===== src/rtl/addsub_selftest_4bit.sv =====
// Self-test engine for a 4-bit adder-subtractor: walks all 512 {sel,a,b} vectors and checks each
// response against a built-in golden model. Optional ADDSUB_STOP_ON_FAIL_EN ends the run at the first mismatch.
module addsub_selftest_4bit #(
  parameter int SETTLE_CYCLES = 2
) (
  input  logic       clk,
  input  logic       reset,
  input  logic       start,
  output logic [3:0] a_out,
  output logic [3:0] b_out,
  output logic       sel_out,
  input  logic [3:0] sum_in,
  input  logic       carry_in,
  input  logic       overflow_in,
  output logic       busy,
  output logic       done,
  output logic       pass,
  output logic [9:0] err_count,
  output logic       fail_valid,
  output logic [8:0] fail_vec
);

  localparam int CNT_W = (SETTLE_CYCLES > 1) ? $clog2(SETTLE_CYCLES) : 1;
  localparam logic [CNT_W-1:0] CNT_RELOAD = CNT_W'(SETTLE_CYCLES - 1);
  localparam logic [8:0] IDX_LAST = 9'd511;

  typedef enum logic [1:0] {
    IDLE   = 2'd0,
    SETTLE = 2'd1,
    CHECK  = 2'd2,
    DONE   = 2'd3
  } state_t;

  state_t           state_q, state_d;
  logic [8:0]       idx_q, idx_d;
  logic [CNT_W-1:0] cnt_q, cnt_d;
  logic [9:0]       err_q, err_d;
  logic             fail_valid_q, fail_valid_d;
  logic [8:0]       fail_vec_q, fail_vec_d;

  logic [3:0] gold_a;
  logic [3:0] gold_b;
  logic [4:0] gold_res;
  logic       gold_ov;
  logic       mismatch;
  logic       stop_run;

  // Golden model evaluated on the vector currently being driven out.
  always_comb begin
    gold_a = idx_q[7:4];
    gold_b = idx_q[3:0];
    if (idx_q[8]) begin
      gold_res = {1'b0, gold_a} + {1'b0, ~gold_b} + 5'd1;
      gold_ov  = (gold_a[3] != gold_b[3]) && (gold_res[3] != gold_a[3]);
    end else begin
      gold_res = {1'b0, gold_a} + {1'b0, gold_b};
      gold_ov  = (gold_a[3] == gold_b[3]) && (gold_res[3] != gold_a[3]);
    end
    mismatch = (sum_in != gold_res[3:0]) || (carry_in != gold_res[4]) ||
               (overflow_in != gold_ov);
  end

`ifdef ADDSUB_STOP_ON_FAIL_EN
  assign stop_run = mismatch;
`else
  assign stop_run = 1'b0;
`endif

  always_comb begin
    state_d      = state_q;
    idx_d        = idx_q;
    cnt_d        = cnt_q;
    err_d        = err_q;
    fail_valid_d = fail_valid_q;
    fail_vec_d   = fail_vec_q;
    case (state_q)
      IDLE, DONE: begin
        if (start) begin
          state_d      = SETTLE;
          idx_d        = 9'd0;
          cnt_d        = CNT_RELOAD;
          err_d        = 10'd0;
          fail_valid_d = 1'b0;
          fail_vec_d   = 9'd0;
        end
      end
      SETTLE: begin
        if (cnt_q == '0) begin
          state_d = CHECK;
        end else begin
          cnt_d = cnt_q - CNT_W'(1);
        end
      end
      CHECK: begin
        if (mismatch) begin
          err_d = err_q + 10'd1;
          if (!fail_valid_q) begin
            fail_valid_d = 1'b1;
            fail_vec_d   = idx_q;
          end
        end
        // Terminal test on 511 so the 9-bit index never wraps back to vector 0.
        if ((idx_q == IDX_LAST) || stop_run) begin
          state_d = DONE;
        end else begin
          idx_d   = idx_q + 9'd1;
          cnt_d   = CNT_RELOAD;
          state_d = SETTLE;
        end
      end
      default: state_d = IDLE;
    endcase
  end

  always_ff @(posedge clk or posedge reset) begin
    if (reset) begin
      state_q      <= IDLE;
      idx_q        <= 9'd0;
      cnt_q        <= '0;
      err_q        <= 10'd0;
      fail_valid_q <= 1'b0;
      fail_vec_q   <= 9'd0;
    end else begin
      state_q      <= state_d;
      idx_q        <= idx_d;
      cnt_q        <= cnt_d;
      err_q        <= err_d;
      fail_valid_q <= fail_valid_d;
      fail_vec_q   <= fail_vec_d;
    end
  end

  assign a_out      = idx_q[7:4];
  assign b_out      = idx_q[3:0];
  assign sel_out    = idx_q[8];
  assign busy       = (state_q == SETTLE) || (state_q == CHECK);
  assign done       = (state_q == DONE);
  assign pass       = (state_q == DONE) && (err_q == 10'd0);
  assign err_count  = err_q;
  assign fail_valid = fail_valid_q;
  assign fail_vec   = fail_vec_q;

endmodule


===== config.mk =====
export PLATFORM = ihp-sg13g2
export DESIGN_NAME = addsub_selftest_4bit
export DESIGN_NICKNAME = d
export VERILOG_FILES = /design/src/rtl/addsub_selftest_4bit.sv
export SDC_FILE = /design/constraint.sdc
export NUM_CORES = 1
export LEC_CHECK = 0
export BUFFER_PORTS_ARGS = -buffer_cell sg13g2_buf_2
export CORE_ASPECT_RATIO = 1.1
export CORE_UTILIZATION = 28
export CTS_CLUSTER_DIAMETER = 40
export DETAILED_ROUTE_END_ITERATION = 16
export SLEW_MARGIN = 20
export SYNTH_ARGS = -nofsm -noshare
export SYNTH_HDL_FRONTEND = slang
export SYNTH_SLANG_ARGS = --single-unit

===== constraint.sdc =====
create_clock -name clk -period 1.45 [get_ports clk]
set_input_delay 0.29 -clock clk [delete_from_list [all_inputs] [get_ports clk]]
set_output_delay 0.29 -clock clk [all_outputs]
set_load 0.01 [all_outputs]

; ---- After elaboration in Yosys (flattened, before gate mapping)
; Index checks and enable logic that the tools add are counted.
[totals]
reg_bits = 32
latch_bits = 0
ram_bits = 0
rom_bits = 0
elab_cells = 66
mem_count = 0
[classes]
add_sub_neg = 6
mul = 0
div_mod_pow = 0
n_lt_le_gt_ge = 0
n_eq_ne = 16
shift = 0
n_mux = 22
bitwise = 1
n_reduce_logical = 15
[ops]
columns = op, n
row1 = 9-bit two-way mux, 4
row2 = 9-bit case mux with 2 select lines, 2
row3 = 10-bit two-way mux, 2
row4 = 10-bit case mux with 2 select lines, 1
row5 = "10-bit by 1-bit adder with 10-bit output, second input constant", 1
row6 = 4-bit by 4-bit adder with 5-bit output, 2
row7 = 10-bit logical NOT, 1
row8 = "2-bit != test, second input constant", 5
row9 = "9-bit by 1-bit adder with 9-bit output, second input constant", 1
row10 = "9-bit == test, second input constant", 1
row11 = 1-bit two-way mux, 6
row12 = 2-bit two-way mux, 3
row13 = 2-bit case mux with 3 select lines, 1
row14 = 3-bit AND reduction, 2
row15 = "5-bit by 1-bit adder with 5-bit output, second input constant", 1
row16 = 5-bit two-way mux, 1
row17 = 1-bit != test, 5
row18 = "2-bit == test, second input constant", 2
row19 = 4-bit != test, 1
row20 = 4-bit inverter, 1
row21 = 2-bit AND reduction, 2
row22 = 4-bit AND reduction, 1
row23 = 1-bit logical AND, 3
row24 = 1-bit logical OR, 3
row25 = 8 further kinds, 8

; ---- Logic depth before layout (Yosys ltp)
; Gate-level depths: netlist (run 1).
[depth]
ltp_word = 10
depth_mapped = 11

; ---- Worst setup path after synthesis (run 1)
; OpenSTA, ideal clock, no wires.
[synth_path]
path_kind = reg-to-reg
start = register idx_q[6]
end = register err_q[0] (netlist: err_count[0])
setup_time_ns = 0.122
t_arrival_ns = 1.415
t_required_ns = 1.328
setup_slack_ns = -0.087
stages_incl_launch_ff = 10
n_path_buf = 2
period_less_slack_ns = 1.537
path_cell_list = dfrbpq_1 inv_2 a221oi_1 o21ai_1 mux4_1 xor2_1 buf_4 buf_2 a21oi_1 mux2_1
[synth_between]
elab_chain_cells = 9
word_cells_on_any_way = 16
[synth_lines]
columns = item, line_no
row1 = start: declaration, 35  ; logic [8:0] idx_q, idx_d;
row2 = start signal: assignment, 125  ; idx_q <= idx_d;
row3 = 4-bit by 4-bit adder with 5-bit output, 53  ; gold_res = {1'b0, gold_a} + {1'b0, ~gold_b} + 5'd1;
row4 = 5-bit by 1-bit adder with 5-bit output, 53
row5 = 1-bit != test, 54  ; gold_ov = (gold_a[3] != gold_b[3]) && (gold_res[3] != gold_a[3]);
row6 = 1-bit logical AND, 54
row7 = 1-bit two-way mux, 52  ; if (idx_q[8]) begin
row8 = 1-bit != test, 60  ; (overflow_in != gold_ov);
row9 = 1-bit logical OR (*), 59  ; mismatch = (sum_in != gold_res[3:0]) || (carry_in != gold_res[4]) ||
row10 = 2-bit != test (no line) (*), --
row11 = 3-bit AND reduction (no line) (*), --
row12 = end signal: assignment, 127  ; err_q <= err_d;
row13 = end: declaration, 37  ; logic [9:0] err_q, err_d;
; Mark *: on every way between the ends. The rest lies on a longest branch, timed or not.
; A chain may end at the register's enable or synchronous reset.

; ---- Final worst setup path (run 1)
[layout_path]
start = register idx_q[6]
end = register fail_vec_q[5] (netlist: fail_vec[5])
[layout_between]
elab_chain_cells = 9
word_cells_on_any_way = 16
[layout_lines]
columns = item, line_no
row1 = 4-bit by 4-bit adder with 5-bit output, 53
row2 = 5-bit by 1-bit adder with 5-bit output, 53
row3 = 1-bit != test, 54
row4 = 1-bit logical AND, 54
row5 = 1-bit two-way mux, 52
row6 = 1-bit != test, 60
row7 = 1-bit logical OR (*), 59
row8 = 2-bit != test (no line) (*), --
row9 = 4-bit AND reduction (no line) (*), --
row10 = end signal: assignment, 129  ; fail_vec_q <= fail_vec_d;
row11 = end: declaration, 39  ; logic [8:0] fail_vec_q, fail_vec_d;
; Marks and branches as above.

==> reports/qor.yml, run 1 <==
status: "finished, violations left"
violations: "negative setup slack"
clock_sinks: 32
synth_area_leaders: "dfrbpq_1, nand4_1, o21ai_1"
p_int_mw: 2.14
ir_drop_mv: 7.01
r2r-end: "fail_vec[5]"
crit_chain: "buf_8 > nor2b_2 > nand2b_2 > o21ai_1 > nand2b_1 > nand3_1 > a221oi_1 > buf_4 > buf_1 > buf_1 > a22oi_1 > nand4_1"
finalCriticalPeriod_ns: 1.67
final_cell_mix: "buf_1, buf_2, dfrbpq_1"
syn_area_per_cell_sq_um: 14.0
wl_per_cell_um: 24.0
clk_pin_slew_ns: 0.04
antenna_found_initial: 0
rr_worst_depth: 12
hold_start: "start"
drive_above_1_share_pct: 20.8
dp_hpwl_um: 8480
finClkSkew_ns: 0.00740
cp_data_required_time_ns: 1.55
hold_buffers: 0
synth_nets: 333
routed_wl_um: 11000
fp.dieH_um: 169
design.core.area_sq_um: 15500
io_buffers: 40
wl_metal3_um: 4460
crit_path_max_incr_delay_ns: 0.21
cts_buffers: 9
path_common_cell: "buf_1"
maxSlewViolCount: 0
r2r-start: "idx_q[6]"
crit_fanout: 6
sw_frac_of_total_pct: 31.0
rsz0062_at_grt: "yes"
hold_depth: 3
firstDrtPassIters: 4
max_freq_mhz: 600
critical_path_class: "reg -> reg"
finalSetupTns_ns: -3.78
crit_start: "idx_q[6]"
finalHoldViolCount: 0
synth_seq_area_share_pct: 34.5
cp-end-kind: "register"
die_w_um: 156
vias: 2856
r2r_setup_slack_ns: -0.22
p_seq_share_pct: 48.4
wl_metal4_um: 648
ys_ff_latch: 32
grt_pass1_vias: 2729
grt_max_degree: 9
synth_cell_types: 32
cts_tree: "built"
drc: 0
viasPerCell: 6.25
crit_slowest_cell: "dfrbpq_2"
yosysTopAreaCell: "dfrbpq_1"
nNetsFinal: 461
p_switching_uw: 962
drv_fanout: 0
tap_cells: 0
hp-class: "in -> reg"
grt_usage_pct: 5.76
ios: 41
synthesis.area_sq_um: 4550
area_delta_synth_final_pct: 28.8
h-tree-depth: 3
dieArea_sq_um: 26400
antennaDiodeCount: 0
fin_crit_sh_pct: 115
worstMarginPinSlew_ns: 0.295
gr-total-overflow: 0
worst_slack_ns: -0.218
setup_viol: 20
max_slew_margin_pct: 88.2
syn_inst: 324
place_congestion: 0.455
cp-start-kind: "register"
final_common_cell: "buf_1"
grt_pass1_wl_um: 17600
num_rows: 34
cts_max_path_buffers: 2
drt-metal2-wl_um: 5850
clockRootBuffer: "buf_4"
start_util_pct: 29.2
yosys_warnings: 1
fillers: 1025
drt_iter0_markers: 203
synth_top_area_share_pct: 34.5
cp_data_arrival_time_ns: 1.77
leakagePower_nw: 633
maxCapViolations: 0
p_clk_share_pct: 16.4
combPwrFrac_pct: 35.2
total_power_mw: 3.10
clk_latency_ns: 0.23
antenna_left: 0
p_per_area_nw_per_um2: 529
holdPathEnd: "state_q[0]"
[how the worst max path moves through the flow]
stage / depth (start not counted) / end / slack (ns)
6_report: 12 / fail_vec[5] / -0.22
3_5_place_dp: 11 / err_count[6] / -0.20
4_1_cts: 11 / err_count[8] / -0.17
5_1_grt: 11 / err_count[3] / -0.32
2_1_floorplan: 9 / fail_valid / -0.04
3_3_place_gp: 11 / err_count[6] / -0.17
[flip-flops by register name, summed over array words and instances, names as in the netlist]
register and count:
fail_valid 1, state_q 2, idx_q 9, cnt_q 1
err_count 10, fail_vec 9
[power groups by stage]
stage / clock network, mW / registers (mW) / logic (mW)
after floorplan: 0 / 1.52 / 0.617
after global placement: 0 / 1.51 / 1.02
after detailed placement: 0 / 1.51 / 1.05
after CTS: 0.520 / 1.50 / 1.06
after global routing: 0.566 / 1.52 / 1.22
final: 0.509 / 1.50 / 1.09
[routing by layer]
layer   up-vias  global-route usage [%]  part of all wire, %
Metal1     1451                       -                    -
Metal2     1283                    15.7                   53
Metal3      122                    8.00                   41
Metal4        0                   0.170                  5.9
Metal5        -                       0                    0
[critical path: cells and delay by family, from the launching register on]
family                 cells  cell delay, ns
and+or+nand+nor            5            0.48
buffers and inverters      4            0.46
AOI/OAI and AO/OA          3            0.40
DFF                        1            0.21
[cells in the mapped netlist]
| library cell | number |
|---|---|
| nand4_1 | 24 |
| or4_1 | 10 |
| nand3_1 | 20 |
| dfrbpq_1 | 32 |
| nand2b_1 | 12 |
| a21oi_1 | 8 |
| mux2_1 | 7 |
| o21ai_1 | 22 |
| inv_1 | 18 |
| and4_1 | 3 |
| nor4_1 | 3 |
| nand2_1 | 21 |
| nor2_1 | 24 |
| buf_2 | 6 |
| or2_1 | 8 |
| xnor2_1 | 11 |
| xor2_1 | 2 |
| nor3_1 | 5 |
| nand3b_1 | 6 |
| a21o_1 | 7 |
| and2_1 | 13 |
| a221oi_1 | 7 |
| inv_2 | 1 |
| buf_4 | 5 |
| buf_8 | 2 |
| a21oi_2 | 1 |
| or3_1 | 7 |
| nor2b_1 | 7 |
| and3_1 | 5 |
| mux4_1 | 1 |
| buf_1 | 12 |
| a22oi_1 | 14 |
[logic make-up after synthesis]
family,Yosys count,synth area share [%]
xor+xnor,13,4.15
flops,32,34.5
compound gates,59,13.8
buf+inv,44,8.06
mux,8,3.63
simple gates,168,35.8
[layout make-up]
class                           instances  area [sq um]  share of cell area [%]
Clock buffer                           16           181                    3.10
Inverter                               19           109                    1.86
Multi-Input combinational cell        248          2650                    45.2
Sequential cell                        32          1580                    27.0
Timing Repair Buffer                  142          1340                    22.8
[stage by stage]
stage	hold slack [ns]	cell area (sq um)	instances	setup WS (ns)	util, %
after floorplan	0.285	4590	324	-0.0447	-
after global placement	0.309	5450	430	-0.166	35.0
after detailed placement	0.321	5450	430	-0.204	35.0
after CTS	0.313	5740	452	-0.165	36.9
after global routing	0.309	5850	457	-0.319	37.7
final	0.317	5850	457	-0.218	37.7
[repair_timing]
action / 4_1_cts / 5_1_grt
pin swaps: 21 / 13
setup buffers: 8 / 7
endpoints found under the setup margin: 20 / 25
resized for setup: 11 / 15
gates cloned: 0 / 0
Power figures use the tool's default switching activity.
==> run 2, diff against run 1 <==
--- a/config.mk
+++ b/config.mk
@@ -5,7 +5,8 @@
 export SDC_FILE = /design/constraint.sdc
 export NUM_CORES = 1
 export LEC_CHECK = 0
-export BUFFER_PORTS_ARGS = -buffer_cell sg13g2_buf_2
+export ABC_AREA = 1
+export BUFFER_PORTS_ARGS = -buffer_cell sg13g2_buf_4
 export CORE_ASPECT_RATIO = 1.1
 export CORE_UTILIZATION = 28
 export CTS_CLUSTER_DIAMETER = 40
==> run 2 against run 1 <==
Against the previous run:
- the run now ends clean
- via count down 34%
- non-clock buffer count down 60
- critical path depth up 2
- final cell count down 24%
- combinational power decreased by 17%
- maximum frequency rose by 17%
- sequential power fell by 6%
- largest cell class unchanged
==> reports/qor.yml, run 2 <==
antennaDiodeCount: 0
antenna_left: 0
crit_slowest_cell: "dfrbpq_2"
firstDrtPassIters: 4
ys_top_cells_by_count: "nand2_1, inv_1, dfrbpq_1, nor2_1, o21ai_1"
cts_buffers: 9
synth_seq_area_share_pct: 44.2
synth_nets: 272
synth_area_leaders: "dfrbpq_1, nand2_1, xnor2_1"
status: "finished clean"
place_congestion: 0.455
wl_per_cell_um: 20.8
vias: 1871
tap_cells: 0
ir_drop_mv: 7.51
routed_wl_um: 7250
drc: 0
cp-start-kind: "register"
final_common_cell: "nand2_1"
fp.dieH_um: 153
wl_metal3_um: 2960
syn_area_per_cell_sq_um: 13.5
num_rows: 30
finalHoldViolCount: 0
largest_reg_flops: 10
finalSetupTns_ns: 0
drive_above_1_share_pct: 28.2
cp-end-kind: "register"
gr-total-overflow: 0
start_util_pct: 29.2
antenna_found_initial: 0
ios: 41
crit_fanout: 5
synthesis.area_sq_um: 3550
nNetsFinal: 359
design.core.area_sq_um: 12100
grt_pass1_wl_um: 11700
clockRootBuffer: "buf_4"
hold_buffers: 0
setup_viol: 0
dp_hpwl_um: 5870
synth_cell_types: 23
layout.core_utilization_pct: 38.0
maxCapViolations: 0
leakagePower_nw: 487
area_delta_synth_final_pct: 30.1
io_buffers: 40
synth.most_common_cell: "nand2_1"
crit_chain: "xor2_1 > nand2_2 > nand3_1 > nand3_1 > nand2_2 > nand2_2 > nand2_2 > nand2_2 > nor2_2 > nand2_2 > nand2_2 > buf_2 > nand2_2 > o21ai_1"
p_per_area_nw_per_um2: 596
fin_crit_sh_pct: 98.6
syn_inst: 263
clk_pin_slew_ns: 0.04
ys_ff_latch: 32
yosysTopAreaCell: "dfrbpq_1"
dieArea_sq_um: 21800
rsz0062_at_grt: "yes"
grt_usage_pct: 4.77
path_common_cell: "nand2_2"
drv_fanout: 0
viasPerCell: 5.38
clk_latency_ns: 0.22
synth_flop_cell: "dfrbpq_1"
fillers: 824
grt_max_degree: 9
cts_max_path_buffers: 2
crit_buf_inv: 1
highest_layer: "Metal4"
critPathTopFamily: "simple AND/OR/NAND/NOR gates"
h-tree-depth: 3
crit_path_max_incr_delay_ns: 0.22
clock_sinks: 32
critical_path_class: "reg -> reg"
worstMarginPinSlew_ns: 0.250
yosys_warnings: 1
cp_data_required_time_ns: 1.53
drt-metal2-wl_um: 4180
synth_top_area_share_pct: 44.2
finalCriticalPeriod_ns: 1.43
maxSlewViolCount: 0
cts_tree: "built"
max_freq_mhz: 699
wl_metal4_um: 113
cp_data_arrival_time_ns: 1.51
final_cell_mix: "nand2_1, buf_4, buf_1"
max_slew_margin_pct: 90.0
finClkSkew_ns: 0.00713
drt_iter0_markers: 76
hp-class: "in -> reg"
die_w_um: 142
grt_pass1_vias: 1928
==> run 2: layout make-up <==
| cell class | count | area (sq um) | area share (%) |
|---|---|---|---|
| flip-flops and latches | 32 | 1570 | 34.1 |
| repair buffers | 82 | 938 | 20.3 |
| clock buffers | 9 | 131 | 2.83 |
| inverters | 34 | 189 | 4.09 |
| multi-input cells | 191 | 1790 | 38.7 |
==> run 2: cell families after synthesis <==
kind of cell,count (synthesis),synth area share [%]
buffers and inverters,40,7.98
flip-flops,32,44.2
AO/OA/AOI/OAI,22,5.73
XOR/XNOR,16,6.54
AND/OR/NAND/NOR,153,35.6
==> run 2: worst paths after layout <==
check	start	to	slack, ns	cells after the start
max in group asynchronous	reset	fail_vec[5]	0.78	3
min in group asynchronous	reset	err_count[3]	0.39	2
max reg2reg	idx_q[5]	err_count[9]	0.02	14
min	start	state_q[1]	0.23	2
min reg2reg	fail_vec[5]	fail_vec[5]	0.29	2
max	idx_q[5]	err_count[9]	0.02	14
==> run 2: worst reg2reg max path, stage delays in order, from the launching register on <==
cell and delay [ns]:
dfrbpq_2 0.22, xor2_1 0.17, nand2_2 0.08, nand3_1 0.07
nand3_1 0.13, nand2_2 0.06, nand2_2 0.05, nand2_2 0.03
nand2_2 0.04, nor2_2 0.07, nand2_2 0.09, nand2_2 0.07
buf_2 0.10, nand2_2 0.05, o21ai_1 0.05
==> run 2: per-stage QoR <==
step | cells | area [sq um] | hold slack, ns | worst slack [ns] | power [mW]
5_1_grt | 348 | 4620 | 0.217 | -0.0735 | 2.92
6_report | 348 | 4620 | 0.228 | 0.0196 | 2.75
4_1_cts | 341 | 4450 | 0.226 | 0.00506 | 2.66
3_3_place_gp | 332 | 4310 | 0.281 | 0.0300 | 2.22
2_1_floorplan | 263 | 3550 | 0.291 | 0.129 | 1.92
3_5_place_dp | 332 | 4310 | 0.281 | -0.0364 | 2.23
==> run 2: power by group <==
part	switching [mW]	total, mW	internal [mW]
sequential	0.0576	1.41	1.36
clock	0.200	0.427	0.226
combinational	0.508	0.910	0.402
==> run 2: what timing repair did <==
item / CTS / global route
pin swaps: 1 / 9
setup buffers: 0 / 7
setup endpoints to repair: 18 / 26
gates resized for setup: 3 / 28
==> run 2: metal layers <==
layer | GRT usage [%] | vias up
Metal1 | - | 1029
Metal2 | 12.5 | 823
Metal3 | 7.14 | 19
Metal4 | 0 | 0
Metal5 | 0 | -
